<file path="config.mk">
export PLATFORM = ihp-sg13g2
export DESIGN_NAME = step_spawn_scheduler_flat
export DESIGN_NICKNAME = d
export VERILOG_FILES = /design/src/rtl/step_spawn_scheduler_if.sv /design/src/rtl/step_spawn_scheduler.sv /design/src/flat_wrapper.sv
export SDC_FILE = /design/constraint.sdc
export NUM_CORES = 1
export LEC_CHECK = 0
export ABC_AREA = 1
export BUFFER_PORTS_ARGS = -buffer_cell sg13g2_buf_4
export CORE_MARGIN = 18
export CORE_UTILIZATION = 52
export CTS_CLUSTER_SIZE = 7
export DETAILED_ROUTE_END_ITERATION = 10
export GPL_ROUTABILITY_DRIVEN = 0
export HOLD_SLACK_MARGIN = 0.12
export PLACE_DENSITY = 0.73
export SLEW_MARGIN = 40
export SYNTH_ARGS = -nofsm -noshare
export SYNTH_HDL_FRONTEND = slang
export SYNTH_SLANG_ARGS = --single-unit
</file>
<file path="constraint.sdc">
create_clock -name CLOCK -period 1.3 [get_ports CLOCK]
set_clock_uncertainty 0.2 [all_clocks]
set_input_delay 0.325 -clock CLOCK [delete_from_list [all_inputs] [get_ports CLOCK]]
set_output_delay 0.325 -clock CLOCK [all_outputs]
set_load 0.05 [all_outputs]
</file>
<file path="src/rtl/step_spawn_scheduler_if.sv">
// Handshake/bus bundle between the song/pattern logic and the spawn scheduler.
// master : pattern side, drives START/STOP/SONG_LEN/REQ and watches the beat outputs.
// slave  : scheduler side, consumes the controls and drives GRANT/BEAT/PHASE/BUSY/DONE.
//   START     1  sync pulse, begin or restart a song
//   STOP      1  sync pulse, abort the song
//   SONG_LEN  8  beats in the song, sampled when START is accepted
//   REQ       4  lane spawn requests, bit0=LEFT .. bit3=RIGHT
//   GRANT     4  one-hot spawn grant, coincident with BEAT
//   BEAT      1  one-cycle pulse per beat boundary
//   PHASE     3  beat number mod 8
//   BUSY      1  song running
//   DONE      1  one-cycle pulse with the final beat
interface step_spawn_scheduler_if;
    logic       START;
    logic       STOP;
    logic [7:0] SONG_LEN;
    logic [3:0] REQ;
    logic [3:0] GRANT;
    logic       BEAT;
    logic [2:0] PHASE;
    logic       BUSY;
    logic       DONE;

    modport master (
        output START, STOP, SONG_LEN, REQ,
        input  GRANT, BEAT, PHASE, BUSY, DONE
    );

    modport slave (
        input  START, STOP, SONG_LEN, REQ,
        output GRANT, BEAT, PHASE, BUSY, DONE
    );
endinterface

</file>
<file path="src/rtl/step_spawn_scheduler.sv">
// Beat sequencer and round-robin arrow-spawn arbiter for the DDR game core.
// Divides CLOCK into TICK_DIV-cycle beat slots, advances a 3-bit beat phase,
// grants at most one lane spawn request per eligible beat and ends the song
// after the latched number of beats.
// Ports:
//   CLOCK  system clock, rising edge
//   RESET  asynchronous active-low reset
//   bus    slave side of step_spawn_scheduler_if (controls in, beat/grant out)
module step_spawn_scheduler #(
    parameter int unsigned TICK_DIV = 8,
    parameter int unsigned GAP_MIN  = 1
) (
    input  logic                   CLOCK,
    input  logic                   RESET,
    step_spawn_scheduler_if.slave  bus
);

    localparam int unsigned DIV_W   = 8;
    localparam int unsigned CNT_W   = 8;
    localparam int unsigned PHASE_W = 3;
    localparam int unsigned LANES   = 4;
    localparam int unsigned RR_W    = 2;
    localparam int unsigned GAP_W   = 3;

    localparam logic [DIV_W-1:0] DIV_LAST = DIV_W'(TICK_DIV - 1);
    localparam logic [GAP_W-1:0] GAP_NEED = GAP_W'(GAP_MIN - 1);
    localparam logic [GAP_W-1:0] GAP_SAT  = '1;

    typedef enum logic {
        S_IDLE = 1'b0,
        S_RUN  = 1'b1
    } state_e;

    state_e             state_q,    state_d;
    logic [DIV_W-1:0]   div_cnt_q,  div_cnt_d;
    logic [CNT_W-1:0]   beat_cnt_q, beat_cnt_d;
    logic [CNT_W-1:0]   song_len_q, song_len_d;
    logic [PHASE_W-1:0] phase_q,    phase_d;
    logic [RR_W-1:0]    rr_q,       rr_d;
    // Beats since the last grant, saturating; large value means "eligible".
    logic [GAP_W-1:0]   gap_cnt_q,  gap_cnt_d;
    logic [LANES-1:0]   grant_q,    grant_d;
    logic               beat_q,     beat_d;
    logic               done_q,     done_d;
    logic               busy_q,     busy_d;

    logic [RR_W-1:0]    win_c;
    logic               any_req_c;
    logic               start_ok_c;
    logic               terminal_c;

    // Round-robin search from rr: walk lanes from farthest to nearest so the
    // nearest requesting lane (ascending mod 4) is the last one written.
    always_comb begin
        logic [RR_W-1:0] idx;
        win_c     = rr_q;
        any_req_c = 1'b0;
        idx       = rr_q;
        for (int k = LANES - 1; k >= 0; k--) begin
            idx = rr_q + RR_W'(k);
            if (bus.REQ[idx]) begin
                win_c     = idx;
                any_req_c = 1'b1;
            end
        end
    end

    assign start_ok_c = bus.START && !bus.STOP && (bus.SONG_LEN != '0);
    assign terminal_c = (div_cnt_q == DIV_LAST);

    // Next-state and registered-output logic.
    always_comb begin
        state_d    = state_q;
        div_cnt_d  = div_cnt_q;
        beat_cnt_d = beat_cnt_q;
        song_len_d = song_len_q;
        phase_d    = phase_q;
        rr_d       = rr_q;
        gap_cnt_d  = gap_cnt_q;
        busy_d     = busy_q;
        grant_d    = '0;
        beat_d     = 1'b0;
        done_d     = 1'b0;

        if ((state_q == S_RUN) && bus.STOP) begin
            state_d   = S_IDLE;
            busy_d    = 1'b0;
            div_cnt_d = '0;
            phase_d   = '0;
        end else if (start_ok_c) begin
            // Fresh song from IDLE, or restart while running.
            state_d    = S_RUN;
            busy_d     = 1'b1;
            div_cnt_d  = '0;
            phase_d    = '0;
            beat_cnt_d = '0;
            rr_d       = '0;
            gap_cnt_d  = GAP_SAT;
            song_len_d = bus.SONG_LEN;
        end else if (state_q == S_RUN) begin
            if (terminal_c) begin
                div_cnt_d  = '0;
                beat_d     = 1'b1;
                phase_d    = phase_q + PHASE_W'(1);
                beat_cnt_d = beat_cnt_q + CNT_W'(1);
                if ((gap_cnt_q >= GAP_NEED) && any_req_c) begin
                    grant_d   = LANES'(1) << win_c;
                    rr_d      = win_c + RR_W'(1);
                    gap_cnt_d = '0;
                end else if (gap_cnt_q != GAP_SAT) begin
                    gap_cnt_d = gap_cnt_q + GAP_W'(1);
                end
                // Final beat leaves RUN on the same edge it is issued.
                if (beat_cnt_d == song_len_q) begin
                    done_d  = 1'b1;
                    state_d = S_IDLE;
                    busy_d  = 1'b0;
                end
            end else begin
                div_cnt_d = div_cnt_q + DIV_W'(1);
            end
        end
    end

    // State register.
    always_ff @(posedge CLOCK or negedge RESET) begin
        if (!RESET) begin
            state_q    <= S_IDLE;
            div_cnt_q  <= '0;
            beat_cnt_q <= '0;
            song_len_q <= '0;
            phase_q    <= '0;
            rr_q       <= '0;
            gap_cnt_q  <= '0;
            grant_q    <= '0;
            beat_q     <= 1'b0;
            done_q     <= 1'b0;
            busy_q     <= 1'b0;
        end else begin
            state_q    <= state_d;
            div_cnt_q  <= div_cnt_d;
            beat_cnt_q <= beat_cnt_d;
            song_len_q <= song_len_d;
            phase_q    <= phase_d;
            rr_q       <= rr_d;
            gap_cnt_q  <= gap_cnt_d;
            grant_q    <= grant_d;
            beat_q     <= beat_d;
            done_q     <= done_d;
            busy_q     <= busy_d;
        end
    end

    assign bus.GRANT = grant_q;
    assign bus.BEAT  = beat_q;
    assign bus.PHASE = phase_q;
    assign bus.BUSY  = busy_q;
    assign bus.DONE  = done_q;

endmodule
</file>
<file path="src/flat_wrapper.sv">
// flat-port wrapper written by rule: the top's interface ports become plain ports
module step_spawn_scheduler_flat 
#(
    parameter int unsigned TICK_DIV = 8,
    parameter int unsigned GAP_MIN  = 1
)
  (CLOCK, RESET, bus_START, bus_STOP, bus_SONG_LEN, bus_REQ, bus_GRANT, bus_BEAT, bus_PHASE, bus_BUSY, bus_DONE);
  step_spawn_scheduler_if bus_i ();
  input  logic CLOCK;
  input  logic RESET;
  input wire logic [$bits(bus_i.START)-1:0] bus_START;
  input wire logic [$bits(bus_i.STOP)-1:0] bus_STOP;
  input wire logic [$bits(bus_i.SONG_LEN)-1:0] bus_SONG_LEN;
  input wire logic [$bits(bus_i.REQ)-1:0] bus_REQ;
  output wire logic [$bits(bus_i.GRANT)-1:0] bus_GRANT;
  output wire logic [$bits(bus_i.BEAT)-1:0] bus_BEAT;
  output wire logic [$bits(bus_i.PHASE)-1:0] bus_PHASE;
  output wire logic [$bits(bus_i.BUSY)-1:0] bus_BUSY;
  output wire logic [$bits(bus_i.DONE)-1:0] bus_DONE;
  assign bus_i.START = bus_START;
  assign bus_i.STOP = bus_STOP;
  assign bus_i.SONG_LEN = bus_SONG_LEN;
  assign bus_i.REQ = bus_REQ;
  assign bus_GRANT = bus_i.GRANT;
  assign bus_BEAT = bus_i.BEAT;
  assign bus_PHASE = bus_i.PHASE;
  assign bus_BUSY = bus_i.BUSY;
  assign bus_DONE = bus_i.DONE;
  step_spawn_scheduler #(.TICK_DIV(TICK_DIV), .GAP_MIN(GAP_MIN)) u_core (.CLOCK(CLOCK), .RESET(RESET), .bus(bus_i));
endmodule
</file>
* Yosys cells after proc, flatten, opt, wreduce, memory -nomap -nowiden
Index checks and enable logic that the tools add are counted.
W data, S select, Z words.
** Storage, ports and cells
- Bits in writable memories :: 0
- Input port bits :: 16
- Register bits after elaboration :: 37
- Word-level logic and storage cells :: 96
- Output and inout port bits :: 10
- Latch bits :: 0
- ROM bits :: 0
- Memories kept :: 0
** Operators by class
- Reduce and logical (&&, ||, !) cells :: 16
- Shift operators :: 1
- Equality and inequality tests :: 2
- $lt $le $gt $ge :: 4
- Bitwise logic cells :: 1
- Add/sub/neg operators :: 7
- Mux-type cells :: 55
- Multipliers :: 0
- Divide/modulo/power cells :: 0
** Operator list (number)
- $mux W8 :: 7
- $mux W1 :: 27
- $mux W4 :: 5
- $add A8 B1 Y8 const B :: 2
- $mux W2 :: 8
- $lt A2 B3 Y1 const B :: 4
- $mux W3 :: 4
- $reduce_bool A3 Y1 :: 3
- $bmux W1 S2 :: 4
- $eq A8 B3 Y1 const B :: 1
- $eq A8 B8 Y1 :: 1
- $reduce_bool A8 Y1 :: 1
- $reduce_and A3 Y1 :: 2
- $reduce_bool A2 Y1 :: 3
- $add A2 B1 Y2 const B :: 2
- $add A2 B2 Y2 const B :: 2
- $reduce_and A2 Y1 :: 2
- $reduce_and A4 Y1 :: 1
- $shl A1 B2 Y4 const A :: 1
- $add A3 B1 Y3 const B :: 1
- $logic_and A1 B1 Y1 :: 3
- $logic_not A1 Y1 :: 1
- $not A1 Y1 :: 1

* Logic depth before layout (Yosys ltp)
Gate-level depths: netlist of the first run.
- Depth in word-level cells :: 13
- Mapped depth :: 15
- Depth with buffers taken out :: 15

* Worst setup path after synthesis of the first run
OpenSTA, ideal clock, no wires.
- Kind :: input port to flip-flop
- Start point :: in bus_SONG_LEN[0]
- End point :: reg u_core.phase_q[0] (netlist: u_core.bus.PHASE[0])
- Setup time :: 0.136 ns
- Buffers on the path :: 0
- Arrival time :: 1.124 ns
- Required time :: 0.964 ns
- Stages on the path :: 10
- Slack :: -0.160 ns
- Cells stage by stage :: inv_1 nand4_1 o21ai_1 nor2_2 nor2_2 inv_2 o21ai_1 inv_2 a21oi_1 a21oi_1
** On the way
- Longest elaborated chain between the ends :: 4
- Elaborated cells on any way between the ends :: 7
- Those cells by class :: mux: 2; reduce/logical: 5
** RTL lines
- from (decl) :: RTL line flat_wrapper.sv:13 : input wire logic [$bits(bus_i.SONG_LEN)-1:0] bus_SONG_LEN;
- $reduce_bool A8 Y1 (*) :: RTL line step_spawn_scheduler.sv:68 : assign start_ok_c = bus.START && !bus.STOP && (bus.SONG_LEN != '0);
- $logic_and A1 B1 Y1 (*) :: RTL line step_spawn_scheduler.sv:68
- $reduce_bool A3 Y1 (no line) or $mux W3 (tied branches)
- $reduce_and A2 Y1 (no line) or $mux W3 (tied branches)
- to (signal assigned) :: RTL line step_spawn_scheduler.sv:144 : phase_q <= phase_d;
- to (decl) :: RTL line step_spawn_scheduler.sv:38 : logic [PHASE_W-1:0] phase_q, phase_d;
Mark *: on every way between the ends. The rest lies on a longest branch, timed or not.
A chain may end at the register's enable or synchronous reset.

* Worst setup path in the final report of the first run
- Start point :: reg u_core.beat_cnt_q[1]
- End point :: reg u_core.state_q
** On the way
- Longest elaborated chain between the ends :: 7
** RTL lines
- from (decl) :: RTL line step_spawn_scheduler.sv:36 : logic [CNT_W-1:0] beat_cnt_q, beat_cnt_d;
- from (signal assigned) :: RTL line step_spawn_scheduler.sv:142 : beat_cnt_q <= beat_cnt_d;
- $add A8 B1 Y8 :: RTL line step_spawn_scheduler.sv:105 : beat_cnt_d = beat_cnt_q + CNT_W'(1);
- $eq A8 B8 Y1 :: RTL line step_spawn_scheduler.sv:114 : if (beat_cnt_d == song_len_q) begin
- $mux W1 :: RTL line step_spawn_scheduler.sv:114
- $mux W1 :: RTL line step_spawn_scheduler.sv:101 : if (terminal_c) begin
- $mux W1 :: RTL line step_spawn_scheduler.sv:100 : end else if (state_q == S_RUN) begin
- $mux W1 :: RTL line step_spawn_scheduler.sv:90 : end else if (start_ok_c) begin
- $mux W1 :: RTL line step_spawn_scheduler.sv:85 : if ((state_q == S_RUN) && bus.STOP) begin
- named net u_core.state_d :: RTL line step_spawn_scheduler.sv:34 : state_e state_q, state_d;
- to (signal assigned) :: RTL line step_spawn_scheduler.sv:140 : state_q <= state_d;
- to (decl) :: RTL line step_spawn_scheduler.sv:34
The timed path passes the listed nets, and every way through them passes these cells.

==> impl_metrics.yaml, run 1 <==
status:
  outcome: "finished, violations left"
  violations: "negative setup slack"
worst_setup_path:
  cp.required_ns: 1.21
  cp-start-kind: "register"
  slowest_stage: "dfrbpq_2"
  crit_arrival_ns: 1.41
  critPathMostFrequentCell: "nand2_2"
  r2r_end: "u_core.state_q$_DFF_PN0_"
  slowest_delay_ns: 0.20
  path_max_fanout: 4
  cp_num_buf_inv: 1
  timing.critical_path.from: "u_core.beat_cnt_q[1]$_DFFE_PN0P_"
  crit_end: "u_core.state_q$_DFF_PN0_"
  r2r_slack_ns: -0.20
  r2r-start: "u_core.beat_cnt_q[1]$_DFFE_PN0P_"
  crit_cells: 12
  path_class: "reg2reg"
  crit_family: "simple AND/OR/NAND/NOR gates"
  critPathCaptureType: "register"
  rr_worst_depth: 12
  path_cells: "nand3_1 -> nor2_2 -> nand3_1 -> buf_2 -> nand2_2 -> nand2b_1 -> nand2_1 -> nand2_2 -> nor2_2 -> nand2_2 -> o21ai_1 -> nand2_1"
timing:
  rsz0062_at_grt: "true"
  period_minus_slack_ns: 1.50
  max_slew_margin_pct: 91.0
  finalSetupTns_ns: -3.40
  hold_viol_final: 0
  setup_ws_ns: -0.202
  drv_slew: 0
  tightest_slew_ns: 0.226
  clock.fmax_ghz: 0.666
  min_period_over_period_pct: 116
  drv_fanout: 0
  setup_violations: 31
cts:
  clock_latency_ns: 0.23
  cts_made_buffers: 9
  clkTransAtPathRegs_ns: 0.05
  cts_sinks: 37
  htree_num_levels: 3
  clock_path_buffers: 2
  cts_root_buf: "buf_4"
  cts_tree: "done"
synthesis:
  synth_cells: 253
  synth_area_sq_mm: 0.00361
  yosys_warnings: 1
  syn_area_per_cell_sq_um: 14.3
  ys_ff_latch: 37
  ys_seq_area_share_pct: 50.3
  synth_cell_types: 24
  syn_nets: 269
placed_design:
  place_area_sq_mm: 0.00458
  pre_cts_ws_ns: -0.262
  port-buffer-count: 25
  place_hpwl_mm: 5.14
global_routing:
  grt_max_degree: 9
  grt_pass1_vias: 1948
  antenna_found_initial: 0
  grt_pass1_wl_mm: 11.2
  grt_usage_pct: 7.02
  grt_overflow_total: 0
cells_and_area:
  final_common_cell: "buf_1"
  final_net_count: 403
  antennaDiodeCount: 0
  area_growth_pct: 53.5
  regArea_sq_mm: 0.00182
  fill_cells: 226
  multi_input_area_sq_mm: 0.00171
  fin_area_sq_mm: 0.00554
  fin_util_pct: 84.0
  drive_gt1_share_pct: 33.9
  layout_common_cells: "66 x buf_1, 37 x nand2_1, 32 x buf_4, 32 x dfrbpq_1, 24 x inv_1"
route:
  drt-initial-drc-count: 151
  wirelength_mm: 8.65
  ant_nets: 0
  vias: 2188
  route.detailed.drc: 0
  dr.pass1.iters: 4
  viasPerCell: 5.58
  wl_per_cell_microns: 22.1
floorplanning:
  core.rowCount: 21
  dieArea_sq_mm: 0.0142
  die_w_microns: 119
  taps: 0
  start_util_pct: 54.7
  die_y_microns: 119
  pin_count: 26
  core-area_sq_mm: 0.00659
pwr:
  irDropWorstVdd_uv: 4320
  power_density_mw_per_mm2: 510
  p_leak_nw: 123
flow_run:
  cap_viol_max_count: 0
hold_path:
  hp-class: "reg2reg"
## flip-flops by register name, summed over array words and instances, names as in the netlist
| register | flops |
|---|---|
| u_core.bus.DONE | 1 |
| u_core.bus.PHASE | 3 |
| u_core.beat_cnt_q | 8 |
| u_core.rr_q | 2 |
| u_core.bus.BEAT | 1 |
| u_core.bus.BUSY | 1 |
| u_core.bus.GRANT | 4 |
| u_core.state_q | 1 |
| u_core.song_len_q | 8 |
| u_core.div_cnt_q | 8 |
## metal layers
metal   wire [microns]  up-vias  share of wire (%)  track usage, %
Metal1               -     1111                  -               -
Metal2            4780      968                 55            18.9
Metal3            3080      109                 36            9.76
Metal4             791        0                9.1           0.635
Metal5               0        -                  0               0
## worst reg2reg max path, stage delays in order, from the launching register on
cell	delay, ns
dfrbpq_2	0.20
nand3_1	0.12
nor2_2	0.10
nand3_1	0.12
buf_2	0.11
nand2_2	0.04
nand2b_1	0.05
nand2_1	0.05
nand2_2	0.05
nor2_2	0.06
nand2_2	0.08
o21ai_1	0.12
nand2_1	0.08
## worst min path at each step
stage                                                 from                                to  slack, ns  depth (start not counted)
after floorplan           u_core.beat_cnt_q[6]$_DFFE_PN0P_  u_core.beat_cnt_q[6]$_DFFE_PN0P_       0.08                          2
after CTS                 u_core.beat_cnt_q[6]$_DFFE_PN0P_  u_core.beat_cnt_q[6]$_DFFE_PN0P_       0.12                          2
final                     u_core.beat_cnt_q[6]$_DFFE_PN0P_  u_core.beat_cnt_q[6]$_DFFE_PN0P_       0.12                          2
after global placement         u_core.bus.BUSY$_DFFE_PN0P_       u_core.bus.BUSY$_DFFE_PN0P_       0.08                          2
after detailed placement   u_core.bus.PHASE[1]$_DFFE_PN0P_   u_core.bus.PHASE[1]$_DFFE_PN0P_       0.10                          2
after global routing      u_core.beat_cnt_q[6]$_DFFE_PN0P_  u_core.beat_cnt_q[6]$_DFFE_PN0P_       0.14                          2
## through the flow
stage | hold WS (ns) | total power, W | std cells
floorplan | 0.0758 | 0.00191 | 253
global placement | 0.0850 | 0.00206 | 348
detailed placement | 0.101 | 0.00207 | 348
CTS | 0.121 | 0.00271 | 381
global route | 0.136 | 0.00293 | 392
finish | 0.120 | 0.00282 | 392
## Yosys cell counts
master | n | share of area, %
nor2b_1 | 2 | 0.50
nand4_1 | 6 | 1.8
buf_8 | 1 | 0.65
dfrbpq_1 | 37 | 50
a22oi_1 | 1 | 0.30
nor2_1 | 28 | 5.6
nor2_2 | 5 | 1.5
nand3b_1 | 3 | 1.1
nor4_2 | 1 | 0.60
inv_1 | 36 | 5.4
buf_1 | 1 | 0.20
nand2b_1 | 8 | 2.0
buf_4 | 1 | 0.40
inv_2 | 3 | 0.60
a21oi_1 | 15 | 3.8
inv_4 | 1 | 0.30
nand3_1 | 11 | 2.8
o21ai_1 | 21 | 5.3
nand2_2 | 3 | 0.91
xnor2_1 | 6 | 2.4
nor3_2 | 1 | 0.45
xor2_1 | 2 | 0.80
nand2_1 | 55 | 11
nor3_1 | 5 | 1.3
## kinds of logic after synthesis
| group | share of synthesized area (%) |
|---|---|
| DFF | 50.3 |
| and+or+nand+nor | 29.6 |
| xor gates and xnor gates | 3.22 |
| buffers and inverters | 7.60 |
| AOI/OAI and AO/OA | 9.36 |
## final cells by class
type / instances / area share (%)
Clock buffer: 13 / 2.88
Clock inverter: 3 / 0.295
Inverter: 40 / 5.41
Multi-Input combinational cell: 173 / 30.8
Sequential cell: 37 / 32.9
Timing Repair Buffer: 126 / 27.7
## power by group
| part | internal, W | total [W] | switching, W |
|---|---|---|---|
| combinational | 0.000266 | 0.000525 | 0.000259 |
| clock | 0.000295 | 0.000582 | 0.000287 |
| sequential | 0.00166 | 0.00172 | 0.0000555 |
## what timing repair did
action	CTS	global route
setup endpoints to repair	14	31
hold endpoints to repair	15	3
setup buffers	3	11
hold buffers	14	3
resized for setup	12	67
pin swaps	12	35
Power figures use the tool's default switching activity.
==> run 2, diff against run 1 <==
- REMOVE_ABC_BUFFERS: unset -> 1
==> run 2 against run 1 <==
The flow still finishes with violations (negative setup slack). Cell count rose by 0.77%. Clock power fell by 10%. Sequential share of layout area rose by 1.4 points. Cell area fell by 4.1%. Sequential power barely moved. Via count fell by 4.7%. Die area did not move. Register-to-register slack improved by 0.04 ns. Critical path type unchanged. Largest cell class unchanged. Largest power group unchanged.
==> impl_metrics.yaml, run 2 (synthesis gave the netlist of run 1 again) <==
timing:
  finalSetupTns_ns: -1.35
  max_slew_margin_pct: 91.3
  hold_viol_final: 0
  tightest_slew_ns: 0.217
  setup_violations: 20
  drv_fanout: 0
  drv_slew: 0
  period_minus_slack_ns: 1.46
  setup_ws_ns: -0.161
  clock.fmax_ghz: 0.684
  hold_slack_ns: 0.116
  rsz0062_at_grt: "true"
  min_period_over_period_pct: 112
floorplanning:
  taps: 0
  start_util_pct: 54.7
  dieArea_sq_mm: 0.0142
  die_w_microns: 119
  core.rowCount: 21
  core-area_sq_mm: 0.00659
  pin_count: 26
  die_y_microns: 119
worst_setup_path:
  path_class: "reg2reg"
  critPathCaptureType: "register"
  crit_arrival_ns: 1.36
  r2r_end: "u_core.state_q$_DFF_PN0_"
  path_max_fanout: 6
  rr_worst_depth: 10
  cp.required_ns: 1.20
  cp-start-kind: "register"
  r2r-start: "u_core.beat_cnt_q[0]$_DFFE_PN0P_"
  r2r_slack_ns: -0.16
cts:
  cts_tree: "done"
  cts_made_buffers: 9
  clock_latency_ns: 0.22
  cts_root_buf: "buf_4"
  cts_sinks: 37
  clock_path_buffers: 2
  htree_num_levels: 3
  clkTransAtPathRegs_ns: 0.04
pwr:
  p_leak_nw: 125
  power_density_mw_per_mm2: 506
  irDropWorstVdd_uv: 3010
global_routing:
  grt_max_degree: 9
  antenna_found_initial: 0
  grt_usage_pct: 7.04
  grt_pass1_vias: 1984
  grt_overflow_total: 0
  grt_pass1_wl_mm: 11.2
cells_and_area:
  fill_cells: 266
  drive_gt1_share_pct: 29.6
  layout_common_cells: "79 x buf_1, 45 x nand2_1, 32 x buf_4, 32 x dfrbpq_1, 27 x inv_1"
  final_net_count: 410
  antennaDiodeCount: 0
  reg.largest.list: "u_core.beat_cnt_q: 8 flops, u_core.div_cnt_q: 8 flops, u_core.song_len_q: 8 flops"
  area_growth_pct: 47.2
  final_common_cell: "buf_1"
hold_path:
  hp-class: "reg2reg"
  holdPathEnd: "u_core.song_len_q[2]$_DFFE_PN0P_"
  whs_path_depth: 2
  hp-start: "u_core.song_len_q[2]$_DFFE_PN0P_"
route:
  vias: 2085
  drt-initial-drc-count: 160
  dr.pass1.iters: 4
  wl_per_cell_microns: 18.4
  viasPerCell: 5.28
  wirelength_mm: 7.29
  route.detailed.drc: 0
  ant_nets: 0
status:
  outcome: "finished, violations left"
  violations: "negative setup slack"
placed_design:
  place_hpwl_mm: 4.96
  port-buffer-count: 25
flow_run:
  cap_viol_max_count: 0
## run 2: cell count changes in the layout (fill, tap and decap cells not counted), sizes merged
cell	before	now
buf	122	130
dlygate4sd3	17	12
## run 2: worst max-delay path, stage by stage (launching register included)
cell	delay, ns
dfrbpq_2	0.21
nand3_1	0.13
nor2_2	0.10
nand4_1	0.17
buf_1	0.12
nand2_2	0.04
xnor2_1	0.07
nor2_2	0.07
nand2_2	0.06
o21ai_1	0.10
nand2_1	0.08
## run 2: through the flow
stage                     worst slack, ns  utilization, %  power [W]  std cells  cell area, sq um
after detailed placement           -0.325            69.3    0.00207        358              4570
after global routing               -0.334            80.5    0.00279        395              5310
after CTS                          -0.139            77.5    0.00264        392              5110
after global placement             -0.239            69.3    0.00206        358              4570
after floorplan                    -0.278               -    0.00190        250              3560
final                              -0.161            80.5    0.00269        395              5310
## run 2: where the power goes
group / switching [W] / internal, W
registers: 0.0000505 / 0.00166
clock network: 0.000262 / 0.000260
logic: 0.000236 / 0.000215
## run 2: layout make-up
cell class                      instances  area, sq um  share of cell area [%]
Sequential cell                        37         1820                    34.3
Multi-Input combinational cell        173         1670                    31.5
Clock buffer                            9          131                    2.46
Clock inverter                          3         16.3                   0.308
Inverter                               40          269                    5.06
Timing Repair Buffer                  133         1400                    26.3
## run 2: metal layers
layer	wire length, microns	up-vias	share of wire, %	GRT usage [%]
Metal5	0	-	0	0
Metal4	409	0	5.6	0
Metal3	2600	71	36	9.86
Metal2	4280	891	59	19.5
Metal1	-	1123	-	-
## run 2: worst max-delay path by stage
stage | cells after the start | start | slack [ns] | end
floorplan | 10 | bus_SONG_LEN[0] | -0.28 | u_core.bus.PHASE[0]$_DFFE_PN0P_
global placement | 10 | bus_REQ[2] | -0.24 | u_core.rr_q[1]$_DFFE_PN0P_
detailed placement | 11 | bus_SONG_LEN[7] | -0.33 | u_core.bus.PHASE[0]$_DFFE_PN0P_
CTS | 12 | u_core.beat_cnt_q[0]$_DFFE_PN0P_ | -0.14 | u_core.state_q$_DFF_PN0_
global route | 11 | u_core.beat_cnt_q[0]$_DFFE_PN0P_ | -0.33 | u_core.state_q$_DFF_PN0_
finish | 10 | u_core.beat_cnt_q[0]$_DFFE_PN0P_ | -0.16 | u_core.state_q$_DFF_PN0_
## run 2: repair_timing
| item | 4_1_cts | 5_1_grt |
|---|---|---|
| gates resized for setup | 30 | 41 |
| hold buffers | 12 | 0 |
| pin swaps | 18 | 19 |
| setup buffers | 12 | 3 |
| endpoints found under the hold margin | 12 | 0 |
| setup endpoints to repair | 29 | 33 |
==> run 3, diff against run 2 <==
- BUFFER_PORTS_ARGS: -buffer_cell sg13g2_buf_4 -> -buffer_cell sg13g2_buf_1
==> run 3 against run 2 <==
Largest power group unchanged. Cell area grew 3.3%. The run still ends with negative setup slack unresolved. Critical path depth is 1 lower. Register-to-register slack got worse by 0.10 ns.
==> impl_metrics.yaml, run 3 (synthesis gave the netlist of run 1 again) <==
cells_and_area:
  fin_util_pct: 83.2
  reg.largest.list: "u_core.beat_cnt_q: 8 flops, u_core.div_cnt_q: 8 flops, u_core.song_len_q: 8 flops"
  layout_common_cells: "88 x buf_1, 31 x dfrbpq_1, 30 x nand2_1"
  antennaDiodeCount: 0
  fill_cells: 227
  drive_gt1_share_pct: 34.4
  final_net_count: 413
  area_growth_pct: 52.1
  final_common_cell: "buf_1"
  finalNonFillerCells: 398
placed_design:
  dp_cells: 349
  place_hpwl_mm: 5.02
  port-buffer-count: 25
pwr:
  irDropWorstVdd_uv: 4640
  power_density_mw_per_mm2: 505
  p_total_w: 0.00277
  p_leak_nw: 122
cts:
  cts_sinks: 37
  cts_tree: "done"
  cts_root_buf: "buf_4"
  clkTransAtPathRegs_ns: 0.04
  clock_path_buffers: 2
  cts_made_buffers: 9
  htree_num_levels: 3
  clock_latency_ns: 0.23
worst_setup_path:
  path_class: "reg2reg"
  critPathCaptureType: "register"
  crit_arrival_ns: 1.47
  cp-start-kind: "register"
  path_max_fanout: 7
  cp.required_ns: 1.21
timing:
  drv_fanout: 0
  drv_slew: 0
  min_period_over_period_pct: 120
  clock.fmax_ghz: 0.640
  finalSetupTns_ns: -4.15
  setup_violations: 36
  tightest_slew_ns: 0.230
  max_slew_margin_pct: 90.8
  rsz0062_at_grt: "true"
  setup_ws_ns: -0.261
  period_minus_slack_ns: 1.56
  hold_viol_final: 0
route:
  route.detailed.drc: 0
  wl_per_cell_microns: 24.1
  dr.pass1.iters: 5
  drt-initial-drc-count: 188
  ant_nets: 0
  wirelength_mm: 9.61
  viasPerCell: 5.92
  vias: 2356
floorplanning:
  die_y_microns: 119
  die_w_microns: 119
  pin_count: 26
  core.rowCount: 21
  start_util_pct: 54.7
  dieArea_sq_mm: 0.0142
  taps: 0
  core-area_sq_mm: 0.00659
flow_run:
  cap_viol_max_count: 0
global_routing:
  grt_overflow_total: 0
  grt_max_degree: 9
  grt_pass1_wl_mm: 12.0
  grt_usage_pct: 7.67
  antenna_found_initial: 0
  grt_pass1_vias: 2074
hold_path:
  hp-class: "reg2reg"
status:
  outcome: "finished, violations left"
  violations: "negative setup slack"
-- run 3: cell types whose count changed in the layout (fill, tap and decap cells not counted), moves of 3 or more --
cell | previous run | this run
buf_2 | 12 | 19
inv_4 | 3 | 6
nand2_1 | 45 | 30
nand2_2 | 13 | 28
nor2_2 | 20 | 25
buf_4 | 32 | 10
nor2_1 | 13 | 8
buf_1 | 79 | 88
dlygate4sd3_1 | 12 | 9
buf_8 | 6 | 16
-- run 3: repair_timing --
| item | CTS | global route |
|---|---|---|
| setup buffers | 24 | 11 |
| gates resized for setup | 67 | 59 |
| pin swaps | 18 | 19 |
| endpoints found under the setup margin | 32 | 37 |
| hold buffers | 6 | 3 |
| endpoints found under the hold margin | 6 | 4 |
-- run 3: final cells by class --
| type | instances | area (sq um) | share of cell area (%) |
|---|---|---|---|
| Sequential cell | 37 | 1820 | 33.2 |
| Multi-Input combinational cell | 173 | 1750 | 31.8 |
| Timing Repair Buffer | 136 | 1490 | 27.1 |
| Inverter | 40 | 283 | 5.16 |
| Clock buffer | 9 | 131 | 2.38 |
| Clock inverter | 3 | 16.3 | 0.298 |
-- run 3: per-stage QoR --
stage	setup WS, ns	hold slack (ns)	cell area (sq um)
6_report	-0.261	0.118	5480
5_1_grt	-0.380	0.125	5480
4_1_cts	-0.122	0.0905	5070
3_5_place_dp	-0.322	0.0798	4370
3_3_place_gp	-0.337	0.0775	4370
2_1_floorplan	-0.278	0.0762	3560
-- run 3: path summary, 6_finish.rpt --
| path | from | end | slack (ns) | depth (start not counted) |
|---|---|---|---|---|
| hold reg to reg | u_core.bus.BUSY$_DFFE_PN0P_ | u_core.bus.BUSY$_DFFE_PN0P_ | 0.12 | 2 |
| setup / recovery | u_core.rr_q[0]$_DFFE_PN0P_ | u_core.rr_q[1]$_DFFE_PN0P_ | -0.26 | 9 |
| max in group asynchronous | RESET | u_core.song_len_q[1]$_DFFE_PN0P_ | 0.45 | 3 |
| setup reg to reg | u_core.rr_q[0]$_DFFE_PN0P_ | u_core.rr_q[1]$_DFFE_PN0P_ | -0.26 | 9 |
| min in group asynchronous | RESET | u_core.beat_cnt_q[6]$_DFFE_PN0P_ | 0.18 | 2 |
| hold / removal | u_core.bus.BUSY$_DFFE_PN0P_ | u_core.bus.BUSY$_DFFE_PN0P_ | 0.12 | 2 |
-- run 3: per-layer routing --
layer	vias to the layer above	wire, microns	track usage [%]
Metal1	1129	-	-
Metal3	188	3290	10.2
Metal2	1035	4910	21.5
Metal4	4	1410	0.434
Metal5	-	3	0
-- run 3: where the power goes --
group	internal, W	switching [W]
Sequential	0.00167	0.0000546
Combinational	0.000224	0.000280
Clock	0.000261	0.000285
Total	0.00215	0.000619
-- run 3: worst max-delay path, cell delays in order, from the launching register on --
cell,delay (ns)
dfrbpq_2,0.20
buf_8,0.09
o21ai_1,0.14
nor2_1,0.08
nor3_1,0.17
nand2_1,0.12
xnor2_1,0.14
buf_2,0.12
nor3_2,0.08
nand2b_1,0.10
